$ cat config.mk
export PLATFORM = asap7
export DESIGN_NAME = seq_rotate_left_flat
export DESIGN_NICKNAME = d
export VERILOG_FILES = /design/src/rtl/seq_rotate_left_pkg.sv /design/src/rtl/seq_rotate_left_if.sv /design/src/rtl/seq_rotate_left_rotl1.sv /design/src/rtl/seq_rotate_left.sv /design/src/flat_wrapper.sv
export SDC_FILE = /design/constraint.sdc
export NUM_CORES = 1
export LEC_CHECK = 0
export BUFFER_PORTS_ARGS = -buffer_cell BUFx3_ASAP7_75t_R
export CORE_AREA = 1 1 5.1 5.3
export CORNER = WC
export CTS_CLUSTER_DIAMETER = 15
export CTS_CLUSTER_SIZE = 40
export DETAILED_ROUTE_END_ITERATION = 10
export DIE_AREA = 0 0 6.1 6.3
export PLACE_DENSITY = 0.68
export SLEW_MARGIN = 20
export SYNTH_ARGS = -nofsm -noshare
export SYNTH_HDL_FRONTEND = slang
export SYNTH_SLANG_ARGS = --single-unit
$ cat constraint.sdc
# times in ps, capacitances in fF
create_clock -name clk -period 390 [get_ports clk]
set_clock_uncertainty 15 [all_clocks]
set_input_delay 0 -clock clk [delete_from_list [all_inputs] [get_ports clk]]
set_output_delay 0 -clock clk [all_outputs]
set_load 1 [all_outputs]
$ cat src/rtl/seq_rotate_left_pkg.sv
// Shared definitions for the sequential rotate-left block.
// Contents: FSM state encoding (IDLE/SHIFT/DONE) and default data geometry.
// The unused state code 2'd3 is not named; the FSM treats it as IDLE-bound.
package seq_rotate_left_pkg;

  localparam int DEF_WIDTH = 4;
  localparam int DEF_SHW   = 2;

  typedef enum logic [1:0] {
    ST_IDLE  = 2'd0,
    ST_SHIFT = 2'd1,
    ST_DONE  = 2'd2
  } state_t;

endpackage

$ cat src/rtl/seq_rotate_left_if.sv
// Request/result bundle of the sequential rotate-left block.
// Signals:
//   start  request, sampled only while busy is low
//   W      rotated input word, captured with an accepted start
//   S      rotate-left amount, captured with an accepted start
//   Y      restored word, valid from the done pulse until the next accepted start
//   busy   high while an operation is in flight (SHIFT and DONE)
//   done   one-cycle pulse marking Y valid
// master = requester side, slave = rotate engine side.
interface seq_rotate_left_if #(
  parameter int WIDTH = seq_rotate_left_pkg::DEF_WIDTH,
  parameter int SHW   = seq_rotate_left_pkg::DEF_SHW
);

  logic             start;
  logic [WIDTH-1:0] W;
  logic [SHW-1:0]   S;
  logic [WIDTH-1:0] Y;
  logic             busy;
  logic             done;

  modport master (
    output start, W, S,
    input  Y, busy, done
  );

  modport slave (
    input  start, W, S,
    output Y, busy, done
  );

endinterface

$ cat src/rtl/seq_rotate_left_rotl1.sv
// Single-bit rotate-left slice: the only rotate hardware in the block.
// Ports:
//   d  input word
//   q  d rotated left by one position (MSB wraps into LSB)
module seq_rotate_left_rotl1 #(
  parameter int WIDTH = 4
) (
  input  logic [WIDTH-1:0] d,
  output logic [WIDTH-1:0] q
);

  assign q = {d[WIDTH-2:0], d[WIDTH-1]};

endmodule

$ cat src/rtl/seq_rotate_left.sv
// Sequential rotate-left: undoes a rotate-right by rotating the captured word
// left one bit per clock, S times, then pulses done with the result on Y.
// Ports:
//   clk  clock, rising edge
//   rst  asynchronous active-high reset (abandons any in-flight operation)
//   bus  seq_rotate_left_if slave: start/W/S in, Y/busy/done out
// busy and done are decoded from the state register only.
module seq_rotate_left
  import seq_rotate_left_pkg::*;
#(
  parameter int WIDTH = DEF_WIDTH,
  parameter int SHW   = DEF_SHW
) (
  input  logic               clk,
  input  logic               rst,
  seq_rotate_left_if.slave   bus
);

  state_t           state;
  state_t           state_nxt;
  logic [WIDTH-1:0] y;
  logic [WIDTH-1:0] y_rot;
  logic [SHW-1:0]   cnt;
  logic             busy;
  logic             done;

  seq_rotate_left_rotl1 #(.WIDTH(WIDTH)) u_rotl1 (
    .d (y),
    .q (y_rot)
  );

  always_ff @(posedge clk or posedge rst) begin
    if (rst) begin
      state <= ST_IDLE;
    end else begin
      state <= state_nxt;
    end
  end

  always_comb begin
    state_nxt = state;
    busy      = 1'b0;
    done      = 1'b0;
    case (state)
      ST_IDLE: begin
        if (bus.start) begin
          state_nxt = ST_SHIFT;
        end
      end
      ST_SHIFT: begin
        busy = 1'b1;
        // The zero count exits here, so the decrement below never wraps.
        if (cnt == '0) begin
          state_nxt = ST_DONE;
        end
      end
      ST_DONE: begin
        busy      = 1'b1;
        done      = 1'b1;
        state_nxt = ST_IDLE;
      end
      default: begin
        state_nxt = ST_IDLE;
      end
    endcase
  end

  // Datapath: capture in IDLE, one rotate per SHIFT cycle while count remains.
  always_ff @(posedge clk or posedge rst) begin
    if (rst) begin
      y   <= '0;
      cnt <= '0;
    end else begin
      case (state)
        ST_IDLE: begin
          if (bus.start) begin
            y   <= bus.W;
            cnt <= bus.S;
          end
        end
        ST_SHIFT: begin
          if (cnt != '0) begin
            y   <= y_rot;
            cnt <= cnt - SHW'(1);
          end
        end
        default: begin
        end
      endcase
    end
  end

  assign bus.Y    = y;
  assign bus.busy = busy;
  assign bus.done = done;

endmodule
$ cat src/flat_wrapper.sv
// flat-port wrapper written by rule: the top's interface ports become plain ports
module seq_rotate_left_flat import seq_rotate_left_pkg::*;
#(
  parameter int WIDTH = DEF_WIDTH,
  parameter int SHW   = DEF_SHW
)
  (clk, rst, bus_start, bus_W, bus_S, bus_Y, bus_busy, bus_done);
  seq_rotate_left_if #(.WIDTH(WIDTH), .SHW(SHW)) bus_i ();
  input  logic clk;
  input  logic rst;
  input wire logic [$bits(bus_i.start)-1:0] bus_start;
  input wire logic [$bits(bus_i.W)-1:0] bus_W;
  input wire logic [$bits(bus_i.S)-1:0] bus_S;
  output wire logic [$bits(bus_i.Y)-1:0] bus_Y;
  output wire logic [$bits(bus_i.busy)-1:0] bus_busy;
  output wire logic [$bits(bus_i.done)-1:0] bus_done;
  assign bus_i.start = bus_start;
  assign bus_i.W = bus_W;
  assign bus_i.S = bus_S;
  assign bus_Y = bus_i.Y;
  assign bus_busy = bus_i.busy;
  assign bus_done = bus_i.done;
  seq_rotate_left #(.WIDTH(WIDTH), .SHW(SHW)) u_core (.clk(clk), .rst(rst), .bus(bus_i));
endmodule
==> Word level (Yosys, flattened, before mapping) <==
Index checks and enable logic that the tools add are counted.
{ "totals": {"register_bits": 8, "in_bits": 9, "out_inout_bits": 6, "elab_cells": 27} }
{ "op_classes": {"n_addsub": 1, "eq_ne": 5, "mux": 11, "n_reduce_logical": 7} }
{ "op_table": {"columns": ["op", "count"], "rows": [
  ["2-bit two-way mux", 4],
  ["4-bit two-way mux", 2],
  ["2-bit one-hot mux with 2 select lines", 2],
  ["4-bit one-hot mux with 2 select lines", 1],
  ["2-bit logical NOT", 2],
  ["2-bit by 1-bit inequality test with 1-bit output, second input constant", 2],
  ["2-bit nonzero test", 2],
  ["3-bit AND reduction", 1],
  ["2-bit by 1-bit == test with 1-bit output, second input constant", 1],
  ["2-bit == test, second input constant", 1],
  ["1-bit two-way mux", 2],
  ["2-bit inequality test, second input constant", 1],
  ["2-bit AND reduction", 1],
  ["2-bit OR reduction", 1],
  ["2-bit by 1-bit subtractor with 2-bit output, second input constant", 1]
]} }

==> Depth between registers and ports, before layout <==
Gate-level depths: netlist of the first run.
{ "logic_depth": {"word_depth": 3, "ltp_mapped": 4, "ltp_nobuf": 4} }

==> By module <==
A second synthesis of the first run with hierarchy kept.
{ "hier_totals": {"cells_unflattened": 56, "hier_area_um2": 7.450} }
{ "modules_own_cells": {"columns": ["mod", "n_inst", "cells_each", "area_per_inst_um2", "seq_area_each_um2"], "rows": [
  ["seq_rotate_left", 1, 52, 7.159, 3.033],
  ["seq_rotate_left_rotl1", 1, 4, 0.292, 0.000]
]} }

==> Worst setup path after synthesis of the first run <==
No wires, ideal clock.
{ "synth_path": {"kind": "register to register", "startpoint": "reg u_core.state[0]", "endpoint": "reg u_core.y[1], in the netlist u_core.bus.Y[1]", "setup_ps": 34.1, "arrival_time_ps": 259.6, "required_time_ps": 340.9, "slack_ps": 81.3, "stages_incl_launch_ff": 5, "n_path_buf": 0, "synth_period_minus_slack_ps": 308.7, "cell_sequence": "DFFASRHQNx1 -> INVx4 -> OA21x2 -> AO21x1 -> OA21x2"} }
{ "synth_via": {"elab_chain_cells": 3, "word_cells_on_any_way": 7, "cone_classes": "eq/ne: 3; mux: 1; reduce/logical: 3"} }
{ "synth_lines": {"columns": ["element", "line_no", "text"], "rows": [
  ["start, declared", "seq_rotate_left.sv:19", "state_t state;"],
  ["start signal, assigned", "seq_rotate_left.sv:36", "state <= state_nxt;"],
  ["2-bit by 1-bit == test with 1-bit output / 2-bit logical NOT (equally long branches)", "seq_rotate_left.sv:74", "case (state)"],
  ["2-bit by 1-bit inequality test with 1-bit output (no line) (tied with other cells)", null, null],
  ["3-bit AND reduction (no line)", null, null],
  ["end signal, assigned", "seq_rotate_left.sv:77", "y <= bus.W;"],
  ["end signal, assigned", "seq_rotate_left.sv:83", "y <= y_rot;"],
  ["end, declared", "seq_rotate_left.sv:21", "logic [WIDTH-1:0] y;"]
]} }
Parallel ways exist; a longest one is shown, timed or not.
A chain may end at the register's enable or synchronous reset.

==> Worst setup path after layout of the first run <==
{ "layout_path": {"startpoint": "reg u_core.state[1]", "endpoint": "out bus_busy"} }
{ "layout_via": {"elab_chain_cells": 3, "word_cells_on_any_way": 4, "cone_classes": "eq/ne: 2; mux: 1; reduce/logical: 1"} }
{ "layout_lines": {"columns": ["element", "line_no", "text"], "rows": [
  ["2-bit == test / 2-bit by 1-bit == test with 1-bit output (equally long branches)", "seq_rotate_left.sv:44", "case (state)"],
  ["2-bit OR reduction (no line) *", null, null],
  ["1-bit two-way mux *", "seq_rotate_left.sv:44", null],
  ["end, declared", "flat_wrapper.sv:15", "output wire logic [$bits(bus_i.busy)-1:0] bus_busy;"]
]} }
Every way passes the cells marked *; elsewhere a longest branch is shown, timed or not.

==> impl_metrics.yaml, run 1 <==
global_routing:
  grt_pass1_vias: 592
  grt_pass1_wl_um: 231
  grt_start_max_net_pins: 10
  overflow: 0
  track_usage_pct: 4.98
die:
  core-area_um2: 16.4
  die_w_um: 6.10
  dieArea_um2: 38.4
  die_h_um: 6.30
  initial_core_util_pct: 42.9
  num_io_pins: 15
  rows: 15
synth:
  synth_top_area_share_pct: 43.1
  synth_area_per_cell_um2: 0.138
  syn_inst: 51
  seq_area_frac_synth_pct: 43.1
  yosys_warnings: 1
  post-synth-top-count-cell: "AO21x1"
  async_reset_ff_share_pct: 100
  syn_area_um2: 7.04
  synth_flop_cell: "DFFASRHQNx1"
  synth_commonest_cells: "10 x AO21x1, 8 x DFFASRHQNx1, 7 x INVx1, 6 x OA21x2, 3 x AND3x1"
  synth_top_area_cell: "DFFASRHQNx1"
  ys_types: 19
  ys_ff_latch: 8
  synthTopCellsByArea: "DFFASRHQNx1 43%, AO21x1 12%, OA21x2 8.7%"
timing:
  slew_violations: 0
  finalHoldWorstSlack_ps: -0.776
  period_share_pct: 90.9
  worstMarginPinSlew_ps: 105
  setup_tns_ps: 0
  finalSetupViolCount: 0
  max_slew_margin_pct: 67.2
  max_freq_mhz: 2820
  timing_hold_violations_final: 4
  layout_min_cycle_time_ps: 355
  grt_setup_unrepaired: "false"
route:
  postRouteAntennaNets: 0
  route.vias.total: 593
  wl_per_cell_um: 1.20
  wl_um: 138
  via_per_inst: 5.16
  drt-initial-drc-count: 10
  dr.pass1.iters: 2
  drcViolationCount: 0
cts:
  clk_path_buf_depth: 2
  clk_pin_slew_ps: 25
  cts_resized: 0
  cts_tree: "done"
  worstSkewPairLatency_ps: 56
  clock-sinks: 8
  cts_buffers: 3
  clockRootBuffer: "BUFx2"
  cts_max_level: 1
pwr:
  p_per_area_mw_per_mm2: 14600
  total_power_uw: 151
  ir_worst_vdd_mv: 4.11
  p_leak_uw: 0.0974
layout:
  antenna_cells: 0
  drive_above_1_share_pct: 49.4
  post-route-util_pct: 63.1
  area_delta_synth_final_pct: 47.0
  finalNonFillerCells: 115
  nets: 96
place:
  globalplace.congestion: 0.458
  port-buffer-count: 14
  hpwlAfterDp_um: 105
  dp_cells: 102
setup_path:
  path_max_fanout: 8
  crit_required_ps: 375
  cp_cell_sequence: "BUFx2, AND2x2, OR2x2, BUFx3"
  path_buf_inv: 2
  worstSetupEndpointType: "output port"
  crit_family: "flip-flops"
  worst_path_max_delay_cell: "DFFASRHQNx1"
  slowest_delay_ps: 126
  crit_path_start_kind: "flip-flop"
  crit_arrival_ps: 340
  timing.setup.critical_path_class: "flip-flop to output port"
  reg2reg_slack_ps: 64
job:
  cap_viol_max_count: 0
run_status:
  outcome: "complete, but fails checks"
  violations: "negative hold slack"
hold_path:
  min_path_type: "input pin to asynchronous set/reset pin"
[stage by stage]
| step | instance area, um^2 | setup WS, ps |
|---|---|---|
| floorplan | 7.35 | 81.3 |
| finish | 10.4 | 35.4 |
| global placement | 9.40 | 71.8 |
| global route | 10.4 | 26.8 |
| detailed placement | 9.40 | 69.8 |
| CTS | 10.4 | 34.7 |
[what timing repair did]
item,4_1_cts,5_1_grt
hold endpoints to repair,14,0
hold buffers,10,0
setup buffers,0,0
[where the power goes]
| part | internal [uW] | switching, uW | total, uW |
|---|---|---|---|
| clock | 6.11 | 6.44 | 12.6 |
| sequential | 34.6 | 9.68 | 44.2 |
| combinational | 51.9 | 42.2 | 94.2 |
[cell families (layout without fill, tap and decap cells)]
logic type      count (synthesis)  after routing  share of synthesized area [%]
flops                           8              8                           43.1
buf+inv                         9             36                           7.25
other cells                     1              8                          0.621
simple gates                   13             13                           20.5
compound gates                 20             20                           28.6
[flip-flops by register name, summed over array words and instances, names as in the netlist]
name and flops:
u_core.bus.Y 4, u_core.cnt 2, u_core.state 2
[cell type report]
cell class	instances	area, um^2
sequential	8	3.03
clock buffer	3	0.219
timing repair buffer	25	2.03
tap	30	0.875
multi-input combinational	33	3.46
tie	8	0.350
inverter	8	0.394
fill	100	6.05
[layout by cell type, fill, tap and decap left out, types with 3 or more instances in the layout]
master and n:
AND3x1 3, BUFx2 14, INVx1 7, OA21x2 6, DFFASRHQNx1 8, AO21x1 10
BUFx3 14, TIEHIx1 8
[routing by layer]
metal	routed length [um]	vias up	GRT usage, %
M6	0	0	0
M3	67	32	9.44
M5	13	0	4.35
M4	9	16	1.49
M1	-	231	-
M2	47	314	9.25
M7	0	-	0
[worst min-delay path, cell delays in order]
cell and delay, ps:
BUFx2 23, BUFx3 24, BUFx2 26, INVx1 45
[path summary, 6_finish.rpt]
| check | start | end | cells past startpoint |
|---|---|---|---|
| worst max-delay path | u_core.state[1] | bus_busy | 4 |
| worst min-delay path | rst | u_core.state[1] | 4 |
| worst max register to register | u_core.state[0] | u_core.cnt[0] | 4 |
| worst min register to register | u_core.bus.Y[0] | u_core.bus.Y[0] | 2 |
| max in group asynchronous | rst | u_core.bus.Y[1] | 4 |
| min in group clk | bus_W[0] | u_core.bus.Y[0] | 5 |
Power figures use the tool's default switching activity.
==> run 2, diff against run 1 <==
- CORE_AREA: 1 1 5.1 5.3 -> 1 1 5.3 5.5
- DIE_AREA: 0 0 6.1 6.3 -> 0 0 6.3 6.5
- PLACE_DENSITY: 0.68 -> not set
==> run 2 against run 1 <==
The flow now finishes without violations. Clock-buffer cell count unchanged. Non-clock buffer count is the same. Power fell by 0.37%. Sequential cell count is the same. Global-route usage is 0.49 points lower. Wire length is 1.4% lower. Critical path depth unchanged.
==> impl_metrics.yaml, run 2 (same netlist as run 1, synthesis figures left out) <==
timing:
  period_share_pct: 84.6
  max_slew_margin_pct: 65.1
  slew_violations: 0
  setup_tns_ps: 0
  finalSetupViolCount: 0
  layout_min_cycle_time_ps: 330
  max_freq_mhz: 3030
  grt_setup_unrepaired: "false"
  worstMarginPinSlew_ps: 112
  timing_hold_violations_final: 0
  finalHoldWorstSlack_ps: 1.72
global_routing:
  grt_pass1_vias: 585
  grt_pass1_wl_um: 228
  track_usage_pct: 4.48
  overflow: 0
  grt_start_max_net_pins: 10
pwr:
  p_per_area_mw_per_mm2: 14500
  ir_worst_vdd_mv: 3.90
  p_leak_uw: 0.0974
setup_path:
  crit_path_start_kind: "flip-flop"
  worstSetupEndpointType: "flip-flop"
  r2r-end: "u_core.cnt[0]"
  r2r_start: "u_core.state[0]"
  crit_family: "flip-flops"
  crit_required_ps: 401
  path_max_fanout: 9
  reg2reg_depth: 4
  slowest_delay_ps: 116
  worst_path_max_delay_cell: "DFFASRHQNx1"
  cp_cell_sequence: "INVx4, NAND2x1, AO21x1, OA22x2"
  reg2reg_slack_ps: 60
  timing.setup.critical_path_class: "flip-flop to flip-flop"
  path_buf_inv: 1
  crit_arrival_ps: 341
route:
  drcViolationCount: 0
  drt-initial-drc-count: 3
  route.vias.total: 577
  wl_um: 136
  dr.pass1.iters: 2
  postRouteAntennaNets: 0
  via_per_inst: 4.93
  wl_per_cell_um: 1.16
layout:
  drive_above_1_share_pct: 49.4
  largest_reg_flops: 4
  final_cell_mix: "14 x BUFx2, 14 x BUFx3, 10 x AO21x1"
  fillCellCount: 100
  area_delta_synth_final_pct: 47.8
  nets: 96
  antenna_cells: 0
cts:
  clk_pin_slew_ps: 23
  postCtsSetupBuffers: 0
  clockRootBuffer: "BUFx2"
  cts_buffers: 3
  worstSkewPairLatency_ps: 55
  cts_tree: "done"
  clock-sinks: 8
  cts_max_level: 1
  cts_resized: 0
  clk_path_buf_depth: 2
  cts_hold_buffers: 10
die:
  dieArea_um2: 41.0
  core-area_um2: 18.4
  die_h_um: 6.50
  rows: 16
  num_io_pins: 15
  initial_core_util_pct: 38.2
  die_w_um: 6.30
run_status:
  outcome: "completed"
place:
  port-buffer-count: 14
  hpwlAfterDp_um: 103
  globalplace.congestion: 0.465
hold_path:
  min_path_type: "input pin to asynchronous set/reset pin"
job:
  cap_viol_max_count: 0
run 2: power by group:
group	total [uW]	switching (uW)	internal, uW
Clock	12.3	6.22	6.10
Combinational	93.2	41.2	52.0
Sequential	44.9	10.3	34.6
run 2: how the worst max path moves through the flow:
stage | startpoint | to | slack [ps] | depth (start not counted)
after CTS | u_core.state[0] | u_core.cnt[0] | 60 | 4
after global placement | u_core.state[0] | u_core.cnt[0] | 66 | 4
final | u_core.state[0] | u_core.cnt[0] | 60 | 4
after global routing | u_core.state[0] | u_core.cnt[0] | 51 | 4
after detailed placement | u_core.state[0] | u_core.cnt[0] | 66 | 4
after floorplan | u_core.state[0] | u_core.bus.Y[1] | 81 | 4
run 2: cell type report:
class | instances | area [um^2] | share of cell area, %
Clock buffer | 3 | 0.219 | 2.10
Inverter | 8 | 0.394 | 3.78
Multi-Input combinational cell | 33 | 3.46 | 33.2
Sequential cell | 8 | 3.03 | 29.1
Tap cell | 32 | 0.933 | 8.96
Tie cell | 8 | 0.350 | 3.36
Timing Repair Buffer | 25 | 2.03 | 19.5
run 2: metal layers:
layer	routed length (um)	track usage, %	vias up
M7	0	0	-
M6	0	0	0
M5	12	3.59	2
M4	8	1.50	18
M3	68	8.78	26
M2	47	8.29	300
M1	-	-	231
run 2: worst reg2reg max path: cells and delay by family, from the launching register on:
kind	cells	stage delay, ps
flip-flops	1	116
AO/OA/AOI/OAI	2	80
AND/OR/NAND/NOR	1	55
buffers and inverters	1	35
run 2: stage by stage:
step / total power [uW] / setup slack (ps) / util (%) / std cells / cell area (um^2)
floorplan: 118 / 81.3 / - / 58 / 7.35
global placement: 137 / 65.6 / 51.3 / 104 / 9.46
detailed placement: 137 / 66.4 / 51.3 / 104 / 9.46
CTS: 152 / 60.0 / 56.5 / 117 / 10.4
global route: 157 / 51.3 / 56.5 / 117 / 10.4
finish: 150 / 60.0 / 56.5 / 117 / 10.4
==> run 3, diff against run 2 <==
- clock period: 390 -> 340 ps (I/O delays scaled with it)
==> run 3 against run 2 <==
Core utilization up 0.79 points. Sequential power up 8.2%. Register-to-register slack worse by 43 ps. Via count up 3.6%. Critical endpoint is now bus_busy. Largest cell class unchanged.
==> impl_metrics.yaml, run 3 (same netlist as run 1, synthesis figures left out) <==
cts:
  clock-sinks: 8
  clk_path_buf_depth: 2
  cts_max_level: 1
  worstSkewPairLatency_ps: 56
  clockRootBuffer: "BUFx2"
  cts_buffers: 3
  cts_tree: "done"
  clk_pin_slew_ps: 26
timing:
  slew_violations: 0
  period_share_pct: 95.8
  max_freq_mhz: 3070
  worstMarginPinSlew_ps: 108
  max_slew_margin_pct: 66.3
  setup_tns_ps: 0
  timing_hold_violations_final: 0
  finalSetupViolCount: 0
  fin_ws_ps: 14.3
  grt_setup_unrepaired: "false"
  layout_min_cycle_time_ps: 326
route:
  via_per_inst: 5.03
  wl_um: 142
  drt-initial-drc-count: 2
  postRouteAntennaNets: 0
  dr_wl_m3_um: 73
  wl_m2_um: 49
  drcViolationCount: 0
  wl_per_cell_um: 1.19
  route.vias.total: 598
  route.m4.wl_um: 7
  dr.pass1.iters: 2
die:
  dieArea_um2: 41.0
  die_w_um: 6.30
  rows: 16
  die_h_um: 6.50
  num_io_pins: 15
  initial_core_util_pct: 38.2
  core-area_um2: 18.4
pwr:
  p_leak_uw: 0.0997
  ir_worst_vdd_mv: 4.65
  p_per_area_mw_per_mm2: 16700
layout:
  largest_reg_flops: 4
  area_delta_synth_final_pct: 49.9
  layout_commonest_cell: "BUFx2"
  antenna_cells: 0
  drive_above_1_share_pct: 50.6
  nets: 98
  finalNonFillerCells: 119
  final_cell_mix: "16 x BUFx2, 14 x BUFx3, 10 x AO21x1"
setup_path:
  r2r_start: "u_core.state[0]"
  path_max_fanout: 9
  crit_arrival_ps: 311
  crit_required_ps: 325
  crit_start: "u_core.state[0]"
  timing.setup.critical_path_class: "flip-flop to output port"
  worstSetupEndpointType: "output port"
  crit_path_start_kind: "flip-flop"
hold_path:
  min_path_type: "input pin to asynchronous set/reset pin"
place:
  hpwlAfterDp_um: 108
  dp_cells: 105
  port-buffer-count: 14
  post-place-ws_ps: 19.8
  globalplace.congestion: 0.462
global_routing:
  track_usage_pct: 4.71
  grt_pass1_wl_um: 237
  grt_pass1_vias: 596
  overflow: 0
  grt_start_max_net_pins: 10
job:
  cap_viol_max_count: 0
run_status:
  outcome: "completed"
## run 3: final timing paths
kind                                   end  slack, ps  depth (start not counted)
max reg2reg                u_core.bus.Y[2]         17                          4
min                        u_core.state[0]        0.2                          4
max in group asynchronous  u_core.bus.Y[2]        279                          4
max                               bus_busy         14                          4
min reg2reg                u_core.bus.Y[0]         84                          2
min in group clk           u_core.bus.Y[0]          6                          5
## run 3: cell type report
class	count	area [um^2]
Fill cell	113	7.87
Multi-Input combinational cell	33	3.46
Sequential cell	8	3.03
Timing Repair Buffer	27	2.17
Tap cell	32	0.933
Inverter	8	0.394
Tie cell	8	0.350
Clock buffer	3	0.219
## run 3: layer usage
layer | vias to the layer above | GRT usage [%] | share of wire, %
M1 | 235 | - | -
M2 | 316 | 8.20 | 35
M3 | 28 | 9.87 | 51
M4 | 19 | 1.50 | 4.9
M5 | 0 | 3.59 | 7.7
M6 | 0 | 0 | 0
M7 | - | 0 | 0
## run 3: critical path, stage by stage, from the launching register on
cell and delay (ps):
DFFASRHQNx1 116, INVx4 34, AND2x2 42, OR2x2 35
BUFx3 27
## run 3: metrics by stage
step	hold WS [ps]	utilization [%]	total power [uW]	cell area (um^2)
after floorplan	-17.0	-	135	7.35
after CTS	0.137	57.3	177	10.6
after global placement	14.8	51.7	159	9.54
after detailed placement	15.7	51.7	159	9.54
final	0.182	57.3	176	10.6
after global routing	3.52	57.3	184	10.6
## run 3: repair_timing
action,4_1_cts,5_1_grt
endpoints found under the setup margin,1,0
hold endpoints to repair,14,0
resized for setup,0,0
hold buffers,10,0
setup buffers,1,0
## run 3: report_power, final
part           internal, uW  total (uW)  switching, uW
sequential             39.6        48.6           8.94
clock                  7.02        14.8           7.76
combinational          61.7         113           51.1
